==> config.mk <==
export PLATFORM = ihp-sg13g2
export DESIGN_NAME = logic_pipe
export DESIGN_NICKNAME = d
export VERILOG_FILES = /design/src/rtl/logic_pipe.sv
export SDC_FILE = /design/constraint.sdc
export NUM_CORES = 1
export LEC_CHECK = 0
export BUFFER_PORTS_ARGS = -buffer_cell sg13g2_buf_2
export CAP_MARGIN = 10
export CORE_ASPECT_RATIO = 1.75
export CORE_UTILIZATION = 30
export DETAILED_ROUTE_END_ITERATION = 8
export GPL_TIMING_DRIVEN = 0
export HOLD_SLACK_MARGIN = 0.02
export SETUP_SLACK_MARGIN = 0.4
export SYNTH_ARGS = -nofsm -noshare
export SYNTH_HDL_FRONTEND = slang
export SYNTH_SLANG_ARGS = --single-unit
export TNS_END_PERCENT = 50
==> constraint.sdc <==
create_clock -name CLK -period 1.16 [get_ports CLK]
set_input_delay 0.058 -clock CLK [delete_from_list [all_inputs] [get_ports CLK]]
set_output_delay 0.058 -clock CLK [all_outputs]
set_load 0.01 [all_outputs]
==> src/rtl/logic_pipe.sv <==
// Pipelined bitwise logic unit: one of eight gate functions on WIDTH-bit operands,
// carried through STAGES registers with valid/ready flow control and a saturating transfer counter.
module logic_pipe #(
    parameter int unsigned WIDTH  = 8,
    parameter int unsigned STAGES = 2,
    parameter int unsigned CNT_W  = 16
) (
    input  logic             CLK,
    input  logic             RST,
    input  logic [WIDTH-1:0] A,
    input  logic [WIDTH-1:0] B,
    input  logic [2:0]       OP,
    input  logic             IN_VALID,
    output logic             IN_READY,
    output logic [WIDTH-1:0] X,
    output logic             OUT_VALID,
    input  logic             OUT_READY,
    output logic [CNT_W-1:0] COUNT
);

    logic [STAGES-1:0] vld;
    logic [WIDTH-1:0]  dat [STAGES];
    logic [STAGES-1:0] vld_in;
    logic [WIDTH-1:0]  dat_in [STAGES];
    logic [WIDTH-1:0]  func_c;
    logic              advance;
    logic [CNT_W-1:0]  count_q;

    // Gate function selected by OP, evaluated ahead of stage 1
    always_comb begin
        func_c = A;
        case (OP)
            3'b000:  func_c = ~A;
            3'b001:  func_c = A & B;
            3'b010:  func_c = A | B;
            3'b011:  func_c = A ^ B;
            3'b100:  func_c = ~(A & B);
            3'b101:  func_c = ~(A | B);
            3'b110:  func_c = ~(A ^ B);
            default: func_c = A;
        endcase
    end

    // Incoming valid/data for each stage: stage 0 from the input, others from their predecessor
    always_comb begin
        vld_in[0] = IN_VALID;
        dat_in[0] = func_c;
        for (int i = 1; i < STAGES; i++) begin
            vld_in[i] = vld[i-1];
            dat_in[i] = dat[i-1];
        end
    end

    // Whole pipe moves together; a full, unaccepted output stalls every stage
    assign advance  = ~vld[STAGES-1] | OUT_READY;
    assign IN_READY = advance;

    always_ff @(posedge CLK) begin
        if (RST) begin
            vld     <= '0;
            count_q <= '0;
            for (int i = 0; i < STAGES; i++) begin
                dat[i] <= '0;
            end
        end else begin
            if (advance) begin
                vld <= vld_in;
                // Data only loads behind a valid item, so X keeps the last result while idle
                for (int i = 0; i < STAGES; i++) begin
                    if (vld_in[i]) begin
                        dat[i] <= dat_in[i];
                    end
                end
            end
            if (vld[STAGES-1] && OUT_READY && (count_q != {CNT_W{1'b1}})) begin
                count_q <= count_q + CNT_W'(1);
            end
        end
    end

    assign X         = dat[STAGES-1];
    assign OUT_VALID = vld[STAGES-1];
    assign COUNT     = count_q;

endmodule
==> summary.txt, run 1 <==
Yosys
  • Cells after Synth: 273
  • YS warnings: 1
  • Syn_area_per_cell: 14.36 um^2
  • Post-synth top flop: dfrbpq_1
  • Most frequent cell after synthesis: dfrbpq_1
  • Sequential cell area fraction in the yosys report: 0.4251
  • Yosys top cell area share: 0.4251
  • Count of cell types in the netlist: 27
  • Yosys top cell by area: dfrbpq_1
  • Largest cells by area after synthesis: dfrbpq_1, a221oi_1, a21o_1
  • Syn Std Cell Area: 3919 um^2
  • FF+latch count, synth: 34
  • Synth cell count leaders: dfrbpq_1, nor2_1, inv_1, nand2_1, a21oi_1

STA
  • Final WS setup: 0.1523 ns
  • Max-slew violations: 0
  • Hold Fails Final Rpt: 0
  • Relative max-transition margin: 0.9066
  • Setup Skew: 0.002003 ns
  • Finish-stage setup viols: 0
  • Total negative slack: 0 ns
  • RSZ-0062 raised after global routing: true
  • Period minus WS final: 1.008 ns
  • Fmax: 992.4 MHz
  • Max-fanout violation count: 0
  • Period utilisation layout: 0.8687
  • Worst slew pin tran: between 0.2 and 0.25 ns

Clocking
  • Clock-pin slew of the registers on the worst-case setup and hold paths: ~0.03 ns
  • Max Root-Sink Buffers: 2
  • TritonCTS Sinks: 34
  • Cts bufs inserted: 9
  • CTS root buf: buf_8
  • Clk Latency, worst-skew pair: around 0.17 ns
  • CTS tree: done
  • H-tree levels: 3

Placement
  • Number of port buffers: 47
  • Post-DP HPWL: ~7 mm
  • Global placer's final weighted congestion: 0.5078
  • Placed insts: 364
  • Placement Setup Slack: -0.06955 ns

Route
  • Via count: 2345
  • WL final: approximately 9.4 mm
  • Vias per cell: 5.651
  • First-pass DRT Iterations: 4
  • ANT nets after route: 0
  • 1st-iter DRT viols: 179
  • DR WL Metal3: 3.321 mm
  • DR WL Metal4: 805 um
  • Number of remaining DRC errors: 0
  • DRT Metal2 WL: 5.221 mm
  • Drt wl/cell: 22.56 um

Power
  • Seq pwr share: 0.574
  • Leak pwr: between 400 and 500 nW
  • Sw Ratio: 0.1777
  • Int Pwr: 2.366 mW
  • Pwr/cell area: 519.9 nW/um^2
  • Power, Total: 2.877 mW
  • VDD IR max: between 15000 and 20000 uV
  • Clk pwr share: 0.323
  • Net load switching power: 0.5112 mW
  • Combinational share of power: 0.103

Global routing
  • Vias in the first global route: 2300
  • Maximum number of pins on one net before global-route repair: 9
  • GRT overflow: 0
  • Initial antenna violation count: 0
  • GRT Util Overall: 0.05792
  • First-pass GRT wire length: 14.51 mm

Floorplan
  • Row cnt: 39
  • Initial Util: 0.3094
  • # Taps: 0
  • Die X-Extent: 121.4 um
  • Die area: 22600 um^2
  • CORE AREA: approximately 13000 um^2
  • # IOs: 49
  • Vert. Die Dim: 186.2 um

Final layout
  • Non-filler cells, final: just over 400
  • Layout cell share with drive strength beyond 1: 0.3253
  • Area Growth Syn to Fin: 41.20%
  • Ant. Diodes: 0
  • Fin nets: 433
  • Core Util, Final: 0.4369

Hold path
  • Hold WC Path Type: in -> reg
  • WHS Endpoint: dat[0][6]$_SDFFCE_PN0P_
  • Hold_sp: A[6]
  • Hold Path Depth: 3

Worst setup path
  • RR Startpoint: vld[1]$_SDFFE_PP0P_
  • R2R setup slack: 0.15 ns
  • Worst setup SP type: register
  • WP data required: approximately 1.2 ns
  • WP data arrival: around 1.1 ns
  • CP Capture Type: register
  • Critical Path Fanout Max: 5
  • Setup CP Type: reg -> reg
  • Worst r2r dst: COUNT[12]$_SDFFE_PP0P_
  • Register-to-Register Path Depth: 5

Flow run
  • Max-cap violations: 0

Run status
  • Status: finished clean
## how the worst max path moves through the flow
stage / start / endpoint / slack (ns)
2_1_floorplan: COUNT[1]$_SDFFE_PP0P_ / COUNT[12]$_SDFFE_PP0P_ / 0.16
3_3_place_gp: COUNT[12]$_SDFFE_PP0P_ / COUNT[9]$_SDFFE_PP0P_ / -0.04
3_5_place_dp: COUNT[11]$_SDFFE_PP0P_ / COUNT[9]$_SDFFE_PP0P_ / -0.07
4_1_cts: vld[1]$_SDFFE_PP0P_ / COUNT[12]$_SDFFE_PP0P_ / 0.14
5_1_grt: vld[1]$_SDFFE_PP0P_ / COUNT[12]$_SDFFE_PP0P_ / 0.09
6_report: vld[1]$_SDFFE_PP0P_ / COUNT[12]$_SDFFE_PP0P_ / 0.15
## power by group through the flow
stage	clock network [mW]	registers [mW]	logic [mW]
detailed placement	0	1.66	0.259
floorplan	0	1.66	0.159
global route	0.997	1.65	0.331
global placement	0	1.66	0.240
finish	0.928	1.65	0.297
CTS	0.951	1.65	0.282
## final cells by class
type / count / area (um^2)
Buffer: 22 / 212.3
Clock inverter: 6 / 32.66
Clock buffer: 10 / 219.5
Multi-Input combinational cell: 194 / 2123
Tie cell: 34 / 246.8
Fill cell: 795 / 7132
Sequential cell: 34 / 1696
Inverter: 22 / 119.8
Timing Repair Buffer: 93 / 883.6
## cells by family (layout without fill, tap and decap cells)
kind of cell	Yosys count	in the layout	synth area share
buffers and inverters	44	153	0.07686
muxes	6	6	0.02778
DFF	34	34	0.4251
AOI/OAI and AO/OA	67	67	0.1966
and+or+nand+nor	121	121	0.2718
other	1	34	0.001852
## routing by layer
metal / vias to the layer above / part of all wire / global-route usage
Metal2: 990 / 0.56 / 0.1684
Metal5: - / 0.0014 / 0
Metal4: 5 / 0.086 / 0.001224
Metal3: 118 / 0.35 / 0.07241
Metal1: 1232 / - / -
## sequential cells by signal (all words and copies together) (netlist names)
| name | cells |
|---|---|
| COUNT | 16 |
| dat | 16 |
| vld | 2 |
## through the flow
step	hold WS [ns]	instance area, um^2
3_5_place_dp	0.2708	4712
5_1_grt	0.1135	5534
4_1_cts	0.08599	5327
3_3_place_gp	0.2656	4632
2_1_floorplan	0.1743	4206
6_report	0.1109	5534
## timing repair
action	in CTS	in global routing
setup buffers	28	7
setup endpoints to repair	33	34
pin swaps	24	23
hold buffers	0	0
gates resized for setup	27	35
## worst max-delay path, cell delays in order, from the launching register on
cell and delay [ns]:
dfrbpq_2 0.19, nand4_1 0.12, buf_4 0.11, or2_2 0.18
nor4_2 0.11, mux2_1 0.18
## layout by cell type, fill, tap and decap left out
cell type and instances:
buf_16 1, or2_1 2, nand2_1 7, nor3_1 13, nor3_2 4, and3_1 1, nor4_1 3, buf_2 58
nor2_2 4, a21o_1 15, inv_1 28, nor4_2 4, nor2_1 19, a21oi_1 11, nand2b_1 9, nand2_2 16
a22oi_1 15, nand4_1 4, nor2b_1 13, buf_4 5, mux2_1 6, tiehi 34, or2_2 1, dfrbpq_1 17
buf_8 14, a221oi_1 15, nand3_1 5, and2_1 11, and4_1 1, o21ai_1 4, a21oi_2 7, buf_1 47
nor2b_2 4, dfrbpq_2 17
(Power assumes the default switching activity.)
==> run 2, diff against run 1 <==
--- a/config.mk
+++ b/config.mk
@@ -5,6 +5,7 @@
 export SDC_FILE = /design/constraint.sdc
 export NUM_CORES = 1
 export LEC_CHECK = 0
+export ABC_AREA = 1
 export BUFFER_PORTS_ARGS = -buffer_cell sg13g2_buf_2
 export CAP_MARGIN = 10
 export CORE_ASPECT_RATIO = 1.75
==> run 2 against run 1 <==
The flow now finishes with violations (setup timing). Global-route usage is 0.40 points lower. Via count down 4.1%. Die area decreased by 0.28%. Critical path depth is 7 higher. Synthesized cell count increased by 12%. Worst hold slack improved by 0.025 ns.
==> summary.txt, run 2 <==
STA
  • Hold slack: around 0.14 ns
  • Relative max-transition margin: 0.8355
  • Max-fanout violation count: 0
  • RSZ-0062 raised after global routing: true
  • Final WS setup: -0.2084 ns
  • Setup Skew: about 0.0052 ns
  • Period minus WS final: around 1.4 ns
  • Period utilisation layout: 1.180
  • Finish-stage setup viols: 16
  • Max-slew violations: 0
  • Hold Fails Final Rpt: 0
  • Worst slew pin tran: ~0.41 ns
  • Fmax: 730.8 MHz

Final layout
  • Most frequent cells in the layout: nand2_1, buf_2, inv_1
  • Core Util, Final: 0.4081
  • Leading cell type in the layout, fill and taps excluded: nand2_1
  • Filler cell count: 832
  • Area Growth Syn to Fin: 32.39%
  • Layout cell share with drive strength beyond 1: 0.2238
  • Ant. Diodes: 0
  • Fin nets: about 450

Floorplan
  • Row cnt: 39
  • Vert. Die Dim: 185.9 um
  • # Taps: 0
  • Initial Util: 0.3083
  • Die area: 22540 um^2
  • Die X-Extent: 121.2 um
  • # IOs: 49
  • CORE AREA: 12670 um^2

Yosys
  • Syn Std Cell Area: 3905 um^2
  • Synth cell count leaders: nand2_1, inv_1, dfrbpq_1, o21ai_1, nor2_1
  • Most frequent cell after synthesis: nand2_1
  • YS warnings: 1
  • Count of cell types in the netlist: 27
  • Largest cells by area after synthesis: dfrbpq_1, nand2_1, o21ai_1
  • Post-synth top flop: dfrbpq_1
  • FF+latch count, synth: 34
  • Yosys top cell area share: 0.4266
  • Yosys top cell by area: dfrbpq_1
  • Sequential cell area fraction in the yosys report: 0.4266
  • Syn_area_per_cell: approximately 13 um^2
  • Cells after Synth: 305

Worst setup path
  • CP Capture Type: register
  • WP data required: 1.22 ns
  • RR Startpoint: COUNT[0]$_SDFFE_PP0P_
  • Setup crit start: COUNT[0]$_SDFFE_PP0P_
  • CP endpoint: COUNT[6]$_SDFFE_PP0P_
  • Register-to-Register Path Depth: 12
  • Worst r2r dst: COUNT[6]$_SDFFE_PP0P_
  • Worst setup SP type: register
  • Setup CP Type: reg -> reg
  • WP data arrival: about 1.4 ns
  • R2R setup slack: -0.21 ns
  • Critical Path Fanout Max: 3

Global routing
  • First-pass GRT wire length: between 10 and 15 mm
  • GRT overflow: 0
  • Maximum number of pins on one net before global-route repair: 9
  • Vias in the first global route: 2187
  • Initial antenna violation count: 0
  • GRT Util Overall: 0.05396

Power
  • VDD IR max: slightly below 3000 uV
  • Pwr/cell area: approximately 540 nW/um^2
  • Net load switching power: between 0.5 and 0.6 mW
  • Combinational share of power: 0.081
  • Seq pwr share: 0.587
  • Leak pwr: 486.3 nW
  • Sw Ratio: 0.1792
  • Clk pwr share: 0.332
  • Int Pwr: 2.304 mW
  • Power, Total: 2.808 mW

Clocking
  • TritonCTS Sinks: 34
  • H-tree levels: 3
  • Clock-pin slew of the registers on the worst-case setup and hold paths: 0.03 ns
  • Max Root-Sink Buffers: 2
  • CTS tree: done
  • Clk Latency, worst-skew pair: between 0.15 and 0.2 ns
  • CTS root buf: buf_8
  • CTS Hold Buffers Added: 0
  • Cts bufs inserted: 9

Flow run
  • Max-cap violations: 0

Placement
  • Post-DP HPWL: between 6 and 7 mm
  • Placement Setup Slack: -0.5352 ns
  • Number of port buffers: 48
  • Global placer's final weighted congestion: 0.5116

Route
  • ANT nets after route: 0
  • Vias per cell: approximately 5.2
  • First-pass DRT Iterations: 4
  • Number of remaining DRC errors: 0
  • 1st-iter DRT viols: 131
  • Via count: about 2200
  • Drt wl/cell: 19.94 um
  • WL final: 8.556 mm

Run status
  • Status: complete, but fails checks
  • Failing checks: setup timing

Hold path
  • Hold WC Path Type: in -> reg
[run 2: cells by family after synthesis]
family,count (synthesis),share of synthesized area
xor gates and xnor gates,5,0.01859
other,1,0.001859
AOI/OAI and AO/OA,56,0.1380
and+or+nand+nor,149,0.3183
DFF,34,0.4266
buffers and inverters,60,0.09666
[run 2: area by class of cell]
class	count	area, um^2	area share
clock inverter	6	32.66	0.006318
buffer	13	117.9	0.02282
inverter	47	264.9	0.05125
timing repair buffer	76	704.0	0.1362
tie	34	246.8	0.04774
multi-input combinational	210	1918	0.3710
sequential	34	1673	0.3236
clock buffer	9	212.3	0.04107
[run 2: worst min-delay path by stage]
stage,start,to,slack [ns],cells after the start
finish,IN_VALID,vld[0]$_SDFFE_PP0P_,0.14,3
global route,IN_VALID,vld[0]$_SDFFE_PP0P_,0.14,3
CTS,RST,COUNT[11]$_SDFFE_PP0P_,0.11,4
detailed placement,dat[0][5]$_SDFFCE_PN0P_,dat[0][13]$_SDFFCE_PN0P_,0.28,2
global placement,dat[0][2]$_SDFFCE_PN0P_,dat[0][10]$_SDFFCE_PN0P_,0.28,2
floorplan,IN_VALID,vld[0]$_SDFFE_PP0P_,0.19,2
[run 2: critical path, stage by stage (launching register included)]
cell and delay, ns:
dfrbpq_2 0.19, nand2_2 0.06, nor3_2 0.09, nand4_1 0.12
buf_2 0.12, nor3_2 0.09, nand4_1 0.11, buf_4 0.12
buf_8 0.08, buf_1 0.06, nand2b_1 0.05, nand2b_1 0.07
nor2b_1 0.09
[run 2: timing repair]
| item | in CTS | in global routing |
|---|---|---|
| setup endpoints to repair | 32 | 33 |
| setup buffers | 23 | 1 |
| pin swaps | 7 | 3 |
| resized for setup | 14 | 12 |
[run 2: power groups by stage]
stage	combinational (mW)	sequential (mW)	clock, mW
4_1_cts	0.223	1.65	0.948
5_1_grt	0.257	1.65	1.01
2_1_floorplan	0.135	1.66	0
3_3_place_gp	0.210	1.66	0
6_report	0.226	1.65	0.933
3_5_place_dp	0.219	1.66	0
[run 2: per-layer routing]
layer / part of all wire / GRT usage / routed length, um / vias up
Metal1: - / - / - / 1215
Metal5: 0 / 0 / 0 / -
Metal2: 0.56 / 0.1490 / 4823 / 961
Metal4: 0.055 / 0.004694 / 468 / 0
Metal3: 0.38 / 0.07080 / 3264 / 73
[run 2: per-stage QoR]
step / area [um^2] / instances / setup TNS [ns]
floorplan: 4151 / 338 / -2.083
CTS: 5097 / 428 / -2.312
global placement: 4587 / 386 / -5.051
finish: 5169 / 429 / -2.745
detailed placement: 4616 / 390 / -6.612
global route: 5169 / 429 / -4.727
==> run 3, diff against run 2 <==
--- a/config.mk
+++ b/config.mk
@@ -13,6 +13,7 @@
 export DETAILED_ROUTE_END_ITERATION = 8
 export GPL_TIMING_DRIVEN = 0
 export HOLD_SLACK_MARGIN = 0.02
+export MAX_ROUTING_LAYER = Metal4
 export SETUP_SLACK_MARGIN = 0.4
 export SYNTH_ARGS = -nofsm -noshare
 export SYNTH_HDL_FRONTEND = slang
==> constraint.sdc (replaced) <==
create_clock -name CLK -period 1.3 [get_ports CLK]
set_input_delay 0.065 -clock CLK [delete_from_list [all_inputs] [get_ports CLK]]
set_output_delay 0.065 -clock CLK [all_outputs]
set_load 0.01 [all_outputs]
==> run 3 against run 2 <==
Critical endpoint is now COUNT[14]$_SDFFE_PP0P_. Largest cell class unchanged. Final cell count decreased by 0.93%. Via count increased by 1.1%. The flow still finishes with violations (setup timing). Clock skew about the same.
==> summary.txt, run 3 (synthesis gave the netlist of run 2 again) <==
Worst setup path
  • CP Capture Type: register
  • Critical Path Fanout Max: 4
  • Setup CP Type: reg -> reg
  • Setup crit start: COUNT[0]$_SDFFE_PP0P_
  • Worst r2r dst: COUNT[14]$_SDFFE_PP0P_
  • Worst setup SP type: register
  • R2R setup slack: -0.06 ns
  • WP data required: roughly 1.4 ns
  • RR Startpoint: COUNT[0]$_SDFFE_PP0P_
  • WP data arrival: between 1 and 1.5 ns
  • Register-to-Register Path Depth: 12

STA
  • Worst slew pin tran: 0.3820 ns
  • Relative max-transition margin: 0.8477
  • Period minus WS final: between 1 and 1.5 ns
  • Finish-stage setup viols: 10
  • Setup Skew: 0.005078 ns
  • Fmax: 734.3 MHz
  • Final WS setup: -0.06188 ns
  • Hold Fails Final Rpt: 0
  • RSZ-0062 raised after global routing: true
  • Max-fanout violation count: 0
  • Period utilisation layout: 1.048
  • Max-slew violations: 0

Placement
  • Global placer's final weighted congestion: 0.6421
  • Placement Setup Slack: -0.3783 ns
  • Post-DP HPWL: 6.406 mm
  • Number of port buffers: 48

Hold path
  • Hold Path Depth: 3
  • Hold WC Path Type: in -> reg
  • Hold_sp: IN_VALID
  • WHS Endpoint: vld[0]$_SDFFE_PP0P_

Clocking
  • CTS root buf: buf_8
  • Cts bufs inserted: 9
  • CTS Hold Buffers Added: 0
  • Clock-pin slew of the registers on the worst-case setup and hold paths: 0.03 ns
  • TritonCTS Sinks: 34
  • CTS tree: done
  • Clk Latency, worst-skew pair: about 0.17 ns
  • H-tree levels: 3
  • Max Root-Sink Buffers: 2

Route
  • DR WL Metal3: 3.329 mm
  • 1st-iter DRT viols: 142
  • DRT Metal2 WL: 4.552 mm
  • Number of remaining DRC errors: 0
  • DR WL Metal4: 555 um
  • Drt wl/cell: roughly 20 um
  • Highest routed metal layer: Metal4
  • ANT nets after route: 0
  • Vias per cell: 5.348
  • WL final: 8.436 mm
  • Via count: 2273
  • First-pass DRT Iterations: 6

Final layout
  • Leading cell type in the layout, fill and taps excluded: nand2_1
  • Most frequent cells in the layout: nand2_1, inv_1, buf_2
  • Fin nets: 444
  • Core Util, Final: 0.4035
  • Layout cell share with drive strength beyond 1: 0.2024
  • Area Growth Syn to Fin: 30.90%
  • Ant. Diodes: 0

Run status
  • Failing checks: setup timing
  • Status: complete, but fails checks

Global routing
  • GRT Util Overall: 0.07288
  • Initial antenna violation count: 0
  • Maximum number of pins on one net before global-route repair: 9
  • First-pass GRT wire length: 13.34 mm
  • GRT overflow: 0
  • Vias in the first global route: about 2200

Floorplan
  • CORE AREA: 12670 um^2
  • # IOs: 49
  • Row cnt: 39
  • Vert. Die Dim: 185.9 um
  • Die X-Extent: 121.2 um
  • # Taps: 0
  • Initial Util: 0.3083
  • Die area: 22540 um^2

Power
  • Leak pwr: ~500 nW
  • Power, Total: 2.489 mW
  • Pwr/cell area: 487.0 nW/um^2
  • VDD IR max: 4166 uV

Flow run
  • Max-cap violations: 0
run 3: per-stage QoR:
stage	instances	hold slack [ns]	area (um^2)	setup TNS [ns]
after CTS	418	0.1178	5042	-0.2662
after detailed placement	390	0.2772	4612	-4.162
final	425	0.1266	5111	-0.2038
after floorplan	338	0.1997	4148	-0.04198
after global routing	425	0.1259	5111	-1.965
after global placement	386	0.2764	4583	-2.870
run 3: metal layers:
layer   global-route usage  vias to the layer above
Metal3             0.07324                       91
Metal5                   -                        -
Metal2              0.1431                      974
Metal1                   -                     1208
Metal4            0.002245                        0
run 3: power by group:
part           total (mW)  switching, mW  internal, mW
sequential           1.47         0.0103          1.46
clock               0.815          0.293         0.521
combinational       0.202          0.129        0.0737
run 3: cell type report:
cell class | instances | area, um^2
fill | 828 | 7555
multi-input combinational | 210 | 1891
sequential | 34 | 1673
timing repair buffer | 72 | 671.3
inverter | 47 | 266.7
tie | 34 | 246.8
clock buffer | 9 | 212.3
buffer | 13 | 117.9
clock inverter | 6 | 32.66
run 3: repair_timing:
action	in CTS	in global routing
pin swaps	8	4
gates resized for setup	15	4
setup buffers	13	7
setup endpoints to repair	32	32
cloned	0	0
run 3: worst max-delay path: stages (launching register included):
cell	delay, ns
dfrbpq_2	0.19
nand2_2	0.06
nor3_2	0.09
nand4_1	0.11
buf_4	0.12
buf_1	0.07
nor2_2	0.06
nand2_2	0.07
nor2b_2	0.06
nand3_1	0.11
buf_1	0.10
a21oi_1	0.07
nor2b_1	0.11
run 3: worst max-delay path by stage:
stage	cells past startpoint	slack, ns	to
6_report	12	-0.06	COUNT[14]$_SDFFE_PP0P_
4_1_cts	11	-0.04	COUNT[3]$_SDFFE_PP0P_
5_1_grt	12	-0.16	COUNT[14]$_SDFFE_PP0P_
3_3_place_gp	10	-0.22	COUNT[12]$_SDFFE_PP0P_
3_5_place_dp	11	-0.38	COUNT[0]$_SDFFE_PP0P_
2_1_floorplan	10	-0.02	COUNT[0]$_SDFFE_PP0P_
